==> src/rtl/foo_pair_pipe.sv <==
// Lane-parallel AND/OR/XOR/ADD unit feeding a DEPTH-entry result buffer.
// Results leave in acceptance order; ovf_sticky latches any ADD carry.
module foo_pair_pipe #(
   parameter int WIDTH = 8,
   parameter int LANES = 2,
   parameter int DEPTH = 4
) (
   input  logic                      clk,
   input  logic                      rst,
   input  logic                      in_valid,
   output logic                      in_ready,
   input  logic [1:0]                mode,
   input  logic [LANES*WIDTH-1:0]    a,
   input  logic [LANES*WIDTH-1:0]    b,
   output logic                      out_valid,
   input  logic                      out_ready,
   output logic [LANES*WIDTH-1:0]    d,
   output logic [LANES-1:0]          carry,
   output logic [$clog2(DEPTH+1)-1:0] count,
   output logic                      ovf_sticky,
   input  logic                      clr_ovf
);

   localparam int PW = $clog2(DEPTH);
   localparam int CW = $clog2(DEPTH+1);

   localparam logic [1:0] MODE_AND = 2'b00;
   localparam logic [1:0] MODE_OR  = 2'b01;
   localparam logic [1:0] MODE_XOR = 2'b10;
   localparam logic [1:0] MODE_ADD = 2'b11;

   // Handshake: a beat transfers on any clk edge where valid && ready on
   // that side; ready never depends combinationally on valid.
   logic                   accept;
   logic                   pop;
   logic [PW-1:0]          wr_ptr;
   logic [PW-1:0]          rd_ptr;
   logic [CW-1:0]          count_q;
   logic                   ovf_q;
   logic [LANES*WIDTH-1:0] res_d;
   logic [LANES-1:0]       res_c;
   logic [WIDTH:0]         sum;

   logic [LANES*WIDTH-1:0] d_mem [DEPTH];
   logic [LANES-1:0]       c_mem [DEPTH];

   assign in_ready  = (count_q < CW'(DEPTH));
   assign out_valid = (count_q != '0);
   assign accept    = in_valid && in_ready;
   assign pop       = out_valid && out_ready;
   assign count     = count_q;
   assign ovf_sticky = ovf_q;
   assign d         = out_valid ? d_mem[rd_ptr] : '0;
   assign carry     = out_valid ? c_mem[rd_ptr] : '0;

   always_comb begin
      res_d = '0;
      res_c = '0;
      sum   = '0;
      for (int i = 0; i < LANES; i++) begin
         sum = {1'b0, a[i*WIDTH +: WIDTH]} + {1'b0, b[i*WIDTH +: WIDTH]};
         case (mode)
            MODE_AND: res_d[i*WIDTH +: WIDTH] = a[i*WIDTH +: WIDTH] & b[i*WIDTH +: WIDTH];
            MODE_OR:  res_d[i*WIDTH +: WIDTH] = a[i*WIDTH +: WIDTH] | b[i*WIDTH +: WIDTH];
            MODE_XOR: res_d[i*WIDTH +: WIDTH] = a[i*WIDTH +: WIDTH] ^ b[i*WIDTH +: WIDTH];
            default: begin
               res_d[i*WIDTH +: WIDTH] = sum[WIDTH-1:0];
               res_c[i]                = sum[WIDTH];
            end
         endcase
      end
   end

   // Storage has no reset; count alone decides which entries are live.
   always_ff @(posedge clk) begin
      if (accept) begin
         d_mem[wr_ptr] <= res_d;
         c_mem[wr_ptr] <= res_c;
      end
   end

   always_ff @(posedge clk) begin
      if (rst) begin
         wr_ptr  <= '0;
         rd_ptr  <= '0;
         count_q <= '0;
         ovf_q   <= 1'b0;
      end else begin
         if (accept) wr_ptr <= wr_ptr + PW'(1);
         if (pop)    rd_ptr <= rd_ptr + PW'(1);
         if (accept && !pop)      count_q <= count_q + CW'(1);
         else if (pop && !accept) count_q <= count_q - CW'(1);
         // Set beats clear when both land in the same cycle.
         if (accept && (mode == MODE_ADD) && (|res_c)) ovf_q <= 1'b1;
         else if (clr_ovf)                             ovf_q <= 1'b0;
      end
   end

endmodule

==> config.mk <==
export PLATFORM = asap7
export DESIGN_NAME = foo_pair_pipe
export DESIGN_NICKNAME = d
export VERILOG_FILES = /design/src/rtl/foo_pair_pipe.sv
export SDC_FILE = /design/constraint.sdc
export NUM_CORES = 1
export LEC_CHECK = 0
export ABC_AREA = 1
export BUFFER_PORTS_ARGS = -buffer_cell BUFx4_ASAP7_75t_R
export CAP_MARGIN = 10
export CORE_UTILIZATION = 59
export CORNER = BC
export CTS_CLUSTER_DIAMETER = 5
export DETAILED_ROUTE_END_ITERATION = 7
export PLACE_DENSITY = 0.82
export SKIP_CTS_REPAIR_TIMING = 1
export SYNTH_ARGS = -nofsm -noshare
export SYNTH_HDL_FRONTEND = slang
export SYNTH_SLANG_ARGS = --single-unit
==> constraint.sdc <==
# times in ps, capacitances in fF
create_clock -name clk -period 283 [get_ports clk]
set_input_delay 56.6 -clock clk [delete_from_list [all_inputs] [get_ports clk]]
set_output_delay 56.6 -clock clk [all_outputs]
set_load 1 [all_outputs]
# [Word level (Yosys, flattened, before mapping)]
# Memories as Yosys holds them, arrays and structs flattened. A register that Yosys moved wholly into a read port is not among the register bits.
# Cells that the tools add are included.
[word_totals] mem_bits_ro=0 latch_bits=0 reg_bits=8 mem_count=2 elab_cells=52 ram_bits=72
[memory_table] name="d_mem" depth=4 word_bits=16 read_ports=1 rd_ports_with_merged_regs=1 write_ports=1 line="44" source="logic [LANES*WIDTH-1:0] d_mem [DEPTH];"
[memory_table] name="c_mem" depth=4 word_bits=2 read_ports=1 rd_ports_with_merged_regs=1 write_ports=1 line="45" source="logic [LANES-1:0] c_mem [DEPTH];"
[op_classes] add_sub_neg=6 mux=16 shifts=0 magnitude_cmp=1 bitwise=6 eq_ne=3 mul=0 n_div=0 n_reduce_logical=14
[op_table] cell="8-bit one-hot mux with 3 select lines" n=2
[op_table] cell="8-bit by 8-bit adder with 9-bit output" n=2
[op_table] cell="8-bit bitwise AND" n=2
[op_table] cell="16-bit two-way mux" n=1
[op_table] cell="8-bit OR" n=2
[op_table] cell="8-bit bitwise XOR" n=2
[op_table] cell="2-bit two-way mux" n=5
[op_table] cell="1-bit logical AND" n=6
[op_table] cell="1-bit two-way mux" n=6
[op_table] cell="3-bit two-way mux" n=2
[op_table] cell="2-bit by 1-bit adder with 2-bit output (second input constant)" n=2
[op_table] cell="2-bit == test (second input constant)" n=2
[op_table] cell="2-bit nonzero test" n=2
[op_table] cell="3-bit by 1-bit adder with 3-bit output (second input constant)" n=1
[op_table] cell="3-bit less-than comparator (second input constant)" n=1
[op_table] cell="3-bit nonzero test" n=1
[op_table] cell="3-bit OR reduction" n=1
[op_table] cell="3-bit by 1-bit subtractor with 3-bit output (second input constant)" n=1
[op_table] cell="2-bit by 1-bit == test with 1-bit output (second input constant)" n=1
[op_table] cell="1-bit logical NOT" n=2
[op_table] cell="2-bit logical NOT" n=1
[op_table] cell="2-bit OR reduction" n=1

# [Depth between registers and ports, before layout]
# Gate-level depths: netlist of the first run.
[depth] word_depth=6 ltp_mapped=10 depth_no_buf=10

# [Worst setup path before layout of the first run]
# Ideal clock, no wire load.
[synth_timing] path_kind="input port to flip-flop" start="input port b[1]" end="memory d_mem[0][5] (netlist name)" path_stages=8 arrival_ps=216.0 path_buffers=0 setup_ps=14.7 path_slack_ps=52.3 path_cell_list="INVx1 FAx1 FAx1 INVx1 AO21x1 XOR2x2 AOI21x1 AOI21x1"
[synth_via] elab_chain_len=2
[synth_rtl] element="start, declared" line="14" source="input logic [LANES*WIDTH-1:0] b,"
[synth_rtl] element="8-bit by 8-bit adder with 9-bit output" line="61" source="sum = {1'b0, a[i*WIDTH +: WIDTH]} + {1'b0, b[i*WIDTH +: WIDTH]};"
[synth_rtl] element="8-bit one-hot mux with 3 select lines" line="62" source="case (mode)"
[synth_rtl] element="end, declared" line="44"
# Every way passes these cells.

==> impl_metrics.env, run 1 <==
export IMPL_synth_xor_area_share_pct=6.272
export IMPL_num_vias=4956
export IMPL_gr_total_overflow=0
export IMPL_finalClockSkew_ps=2.426
export IMPL_rows=40
export IMPL_synthAdderAreaFrac_pct=1.609
export IMPL_syn_inst=565
export IMPL_core_area_um2=118.4
export IMPL_min_path_type="in2reg"
export IMPL_synth_comb_area_leader="compound AO/OA/AOI/OAI gates"
export IMPL_netlist_area_um2=71.60
export IMPL_synth_fp_nets=609
export IMPL_ant_nets=0
export IMPL_ys_types=30
export IMPL_fin_setup_tns_ps=0
export IMPL_p_per_area_nw_per_um2=29700
export IMPL_ir_worst_vdd_uv=17130
export IMPL_track_usage_pct=10.29
export IMPL_hold_violations=0
export IMPL_drcViolationCount=0
export IMPL_tightest_slew_ps=111.2
export IMPL_start_util_pct=60.48
export IMPL_dp_hpwl_um=993.4
export IMPL_wl_per_cell_um=1.956
export IMPL_yosysSeqAreaShare_pct=33.39
export IMPL_layout_common_cells="97 x AO21x1, 96 x AOI21x1, 82 x DFFHQNx1, 71 x BUFx4, 67 x AND2x2"
export IMPL_synth_area_leaders="DFFHQNx1 33%, AOI21x1 16%, AO21x1 12%"
export IMPL_area_delta_synth_final_pct=12.50
export IMPL_grt_pass1_wl_mm=2.234
export IMPL_synth_ff_latch_count=82
export IMPL_finalCriticalPeriod_ps=271.4
export IMPL_die_area_um2=169.4
export IMPL_antenna_cells=0
export IMPL_required_ps=226
export IMPL_synth_simple_area_share_pct=19.81
export IMPL_clock_path_buffers=2
export IMPL_finalSetupViolCount=0
export IMPL_numCtsBuffers=9
export IMPL_dpl_cell_area_um2=78.53
export IMPL_finalMaxSlewViolations=0
export IMPL_synth_compound_area_share_pct=32.82
export IMPL_ys_warn_count=1
export IMPL_status="complete, no violations"
export IMPL_stdcell_area_um2=80.55
export IMPL_htreeDepth=3
export IMPL_place_congestion=0.5379
export IMPL_cp_arrival_ps=215
export IMPL_final_common_cell="AO21x1"
export IMPL_first_iter_violations=39
export IMPL_grt_max_degree=37
export IMPL_io_buffers=62
export IMPL_grt_pass1_vias=4750
export IMPL_syn_area_per_cell_um2=0.1267
export IMPL_insertion_delay_ps=47
export IMPL_dieHeight_um=13.02
export IMPL_avgViaCountPerCell=7.090
export IMPL_routed_wl_mm=1.367
export IMPL_critPathLaunchType="flip-flop"
export IMPL_worst_slack_ps=11.63
export IMPL_critPathCaptureType="output port"
export IMPL_cts_clk_slew_worst_paths_ps=18
export IMPL_synth_top_area_share_pct=33.39
export IMPL_tritoncts="done"
export IMPL_cts_root_buf="BUFx4"
export IMPL_dp_slack_ps=30.26
export IMPL_dr_pass1_iters=3
export IMPL_leakage_uw=0.05123
export IMPL_die_w_um=13.02
export IMPL_slew_limit_headroom_pct=65.24
export IMPL_rsz0062_at_grt="no"
export IMPL_drive_above_1_share_pct=34.25
export IMPL_numClockSinks=82
export IMPL_nNetsFinal=659
export IMPL_cap_violations=0
export IMPL_ios=63
export IMPL_clock_fmax_mhz=3685
export IMPL_dp_cells=684
export IMPL_synth_top_cell_by_area="DFFHQNx1"
export IMPL_finalCritPeriodShare_pct=95.89
export IMPL_critPathMaxFanout=18
export IMPL_fin_cells=699
export IMPL_path_class="reg2out"
[per-stage QoR]
step / hold slack, ps / utilization, % / total power [uW]
2_1_floorplan: 43.77 / - / 1838
3_3_place_gp: 44.57 / 66.33 / 2079
3_5_place_dp: 44.85 / 66.33 / 2097
4_1_cts: 18.51 / 67.96 / 2396
5_1_grt: 16.06 / 68.04 / 2469
6_report: 19.13 / 68.04 / 2392
[state kept, by name, indices dropped and copies added, names as in the netlist, named ones only]
signal	flops
c_mem	8
wr_ptr	2
ovf_sticky	1
d_mem	64
rd_ptr	2
count	3
[cells in the mapped netlist]
master,instances
AND2x2,67
AND2x4,2
AND3x1,6
AND3x2,2
AO21x1,97
AOI21x1,96
AOI22x1,4
BUFx12f,1
BUFx2,27
BUFx3,4
DFFHQNx1,82
FAx1,5
INVx1,34
INVx2,1
INVx4,1
INVx8,1
MAJx2,1
NAND2x1,21
NAND2x2,2
NAND3x1,4
NOR2x1,47
NOR3x1,1
OA211x2,2
OA21x2,12
OA22x2,4
OAI21x1,9
OAI22x1,1
OR2x2,3
XNOR2x2,4
XOR2x2,24
[worst paths after layout]
check	startpoint	to	slack [ps]	depth (start not counted)
setup / recovery	flip-flop	d[15]	12	5
hold / removal	rst	ovf_sticky	19	2
setup reg to reg	count[2]	count[1]	72	8
hold reg to reg	d_mem[3][13]	d_mem[3][13]	45	2
[critical path: stages, from the launching register on]
cell and delay [ps]:
DFFHQNx1 41, INVx1 46, AO21x1 28, AO21x1 18, AOI21x1 11, BUFx4 22
[power breakdown]
part	switching, uW	internal, uW	total (uW)
registers	112	790	902
clock network	144	168	313
logic	551	627	1180
[layout make-up]
cell class	count	area [um^2]
Tap cell	80	2.333
Sequential cell	82	23.91
Timing Repair Buffer	71	7.173
Inverter	37	1.779
Clock buffer	15	1.925
Fill cell	633	37.84
Multi-Input combinational cell	414	43.43
[logic make-up (layout without fill, tap and decap cells)]
logic type | Yosys count | after routing
AO/OA/AOI/OAI | 225 | 225
flip-flops | 82 | 82
buffers and inverters | 69 | 123
AND/OR/NAND/NOR | 155 | 155
XOR/XNOR | 28 | 28
adder cells (fa/ha/maj) | 6 | 6
[metal layers]
layer	wire length [um]	GRT usage [%]	share of wire, %	up-vias
M5	29	2.570	2.1	0
M1	-	-	-	1968
M6	0	0	0	0
M2	517	23.70	38	2696
M3	678	21.01	50	260
M4	142	2.824	10	32
M7	0	0	0	-
Power figures use the tool's default switching activity.
==> inputs of run 2 (changes only) <==
- ABC_AREA: 1 -> unset
- CORE_UTILIZATION: 59 -> 60
- CTS_BUF_LIST: unset -> BUFx8_ASAP7_75t_R
- PLACE_DENSITY: 0.82 -> 0.83
- RECOVER_POWER: unset -> 50
==> impl_metrics.env, run 2 <==
export IMPL_largest_reg_flops=64
export IMPL_synth_fp_nets=669
export IMPL_finalClockSkew_ps=3.310
export IMPL_numClockSinks=82
export IMPL_dr_wl_m4_um=113
export IMPL_ir_worst_vdd_uv=15170
export IMPL_synthArstFlopShare_pct=0
export IMPL_cp_arrival_ps=226
export IMPL_synth_area_leaders="DFFHQNx1 31%, OA211x2 7.1%, AND2x2 6.9%"
export IMPL_finalSetupViolCount=0
export IMPL_ys_warn_count=1
export IMPL_ant_nets=0
export IMPL_leakage_uw=0.05527
export IMPL_drcViolationCount=0
export IMPL_syn_area_per_cell_um2=0.1235
export IMPL_rsz0062_at_grt="no"
export IMPL_gr_total_overflow=0
export IMPL_final_common_cell="DFFHQNx1"
export IMPL_p_per_area_nw_per_um2=29110
export IMPL_nNetsFinal=712
export IMPL_rows=41
export IMPL_synthFlopType="DFFHQNx1"
export IMPL_wl_per_cell_um=1.898
export IMPL_fin_hold_ws_ps=26.67
export IMPL_first_iter_violations=97
export IMPL_wl_m3_um=740
export IMPL_grt_pass1_wl_mm=2.310
export IMPL_place_congestion=0.5499
export IMPL_die_area_um2=178.0
export IMPL_cap_violations=0
export IMPL_status="complete, no violations"
export IMPL_start_util_pct=61.76
export IMPL_synth_top_cell_by_area="DFFHQNx1"
export IMPL_critPathCaptureType="output port"
export IMPL_hold_violations=0
export IMPL_dr_pass1_iters=4
export IMPL_critPathMaxStageDelay_ps=46
export IMPL_synth_ff_latch_count=82
export IMPL_drive_above_1_share_pct=41.75
export IMPL_die_w_um=13.34
export IMPL_avgViaCountPerCell=7.226
export IMPL_num_vias=5456
export IMPL_ios=63
export IMPL_grt_pass1_vias=5016
export IMPL_path_delay_family="compound AO/OA/AOI/OAI gates"
export IMPL_fillers=694
export IMPL_regMostFlops="d_mem"
export IMPL_min_path_type="in2reg"
export IMPL_syn_inst=625
export IMPL_finalCritPeriodShare_pct=99.80
export IMPL_cts_clk_slew_worst_paths_ps=13
export IMPL_dp_hpwl_mm=1.028
export IMPL_netlist_area_um2=77.16
export IMPL_routed_wl_mm=1.433
export IMPL_core_area_um2=124.9
export IMPL_layout_common_cells="81 x DFFHQNx1, 64 x INVx1, 61 x AO21x1, 61 x AND2x2, 61 x BUFx4"
export IMPL_fin_setup_tns_ps=0
export IMPL_tightest_slew_ps=129.7
export IMPL_clock_fmax_mhz=3541
export IMPL_cp_buffers_inverters=2
export IMPL_cp_slowest_cell="OA211x2"
export IMPL_numCtsBuffers=9
export IMPL_synth_top_area_share_pct=30.99
export IMPL_finalCriticalPeriod_ps=282.4
export IMPL_io_buffers=62
export IMPL_tritoncts="done"
export IMPL_critPathMaxFanout=72
export IMPL_htreeDepth=3
export IMPL_area_delta_synth_final_pct=10.73
export IMPL_m2_length_um=546
export IMPL_path_class="reg2out"
export IMPL_synth_top_cells_by_count="82 x DFFHQNx1, 63 x INVx1, 61 x AND2x2, 61 x AO21x1, 59 x NAND2x1"
export IMPL_cts_root_buf="BUFx8"
export IMPL_antenna_cells=0
export IMPL_ys_types=40
export IMPL_finalMaxSlewViolations=0
export IMPL_critPathLaunchType="flip-flop"
export IMPL_yosysSeqAreaShare_pct=30.99
export IMPL_multi_input_area_um2=47.31
export IMPL_clock_path_buffers=2
export IMPL_insertion_delay_ps=42
export IMPL_track_usage_pct=9.944
export IMPL_required_ps=226
export IMPL_grt_max_degree=73
export IMPL_seq_area_um2=23.93
export IMPL_dieHeight_um=13.34
export IMPL_slew_limit_headroom_pct=59.48
export IMPL_crit_chain="BUFx6f, OA211x2, OA21x2, BUFx4"
export IMPL_synth_most_common_cell="DFFHQNx1"
-- run 2: cell types whose count changed in the layout (fill, tap and decap cells not counted), sizes merged, moves of 25 or more --
cell	change
INV	+33
AOI21	-70
AO21	-36
NAND2	+36
OA211	+45
OA21	+25
-- run 2: metal layers --
layer  GRT usage [%]  vias up  share of wire (%)
M6                 0        0                  0
M5             2.574        0                2.3
M2             21.95     2934                 38
M3             21.23      264                 52
M4             2.506       35                7.9
M7                 0        -                  0
M1                 -     2223                  -
-- run 2: final cells by class --
cell class	instances	area share, %
Tap cell	82	2.799
Clock buffer	10	2.048
Inverter	64	3.294
Sequential cell	82	28.00
Multi-Input combinational cell	443	55.38
Clock inverter	6	0.4608
Timing Repair Buffer	68	8.020
-- run 2: cells by family after synthesis --
logic type	synth area share [%]
DFF	30.99
and+or+nand+nor	23.11
AOI/OAI and AO/OA	31.41
buffers and inverters	7.653
xor gates and xnor gates	4.157
adders and majority gates	2.683
-- run 2: worst paths after layout --
path | from | to | slack (ps) | cells past startpoint
setup / recovery | flip-flop | d[14] | 0.6 | 4
hold / removal | rst | ovf_sticky | 27 | 2
setup reg to reg | count[2] | count[0] | 71 | 6
hold reg to reg | c_mem[2][0] | c_mem[2][0] | 36 | 1
-- run 2: metrics by stage --
stage	util (%)	cells	cell area, um^2	setup slack [ps]	power (uW)
2_1_floorplan	-	625	77.16	42.55	1916
3_3_place_gp	66.74	739	83.38	14.92	2158
3_5_place_dp	66.74	739	83.38	9.223	2176
4_1_cts	68.46	755	85.53	18.44	2493
5_1_grt	68.39	755	85.44	9.351	2564
6_report	68.39	755	85.44	0.5774	2487
-- run 2: report_power, final --
part	total, uW	switching, uW	internal, uW
clock	328	160	168
combinational	1230	500	728
sequential	931	127	804
total	2490	786	1700
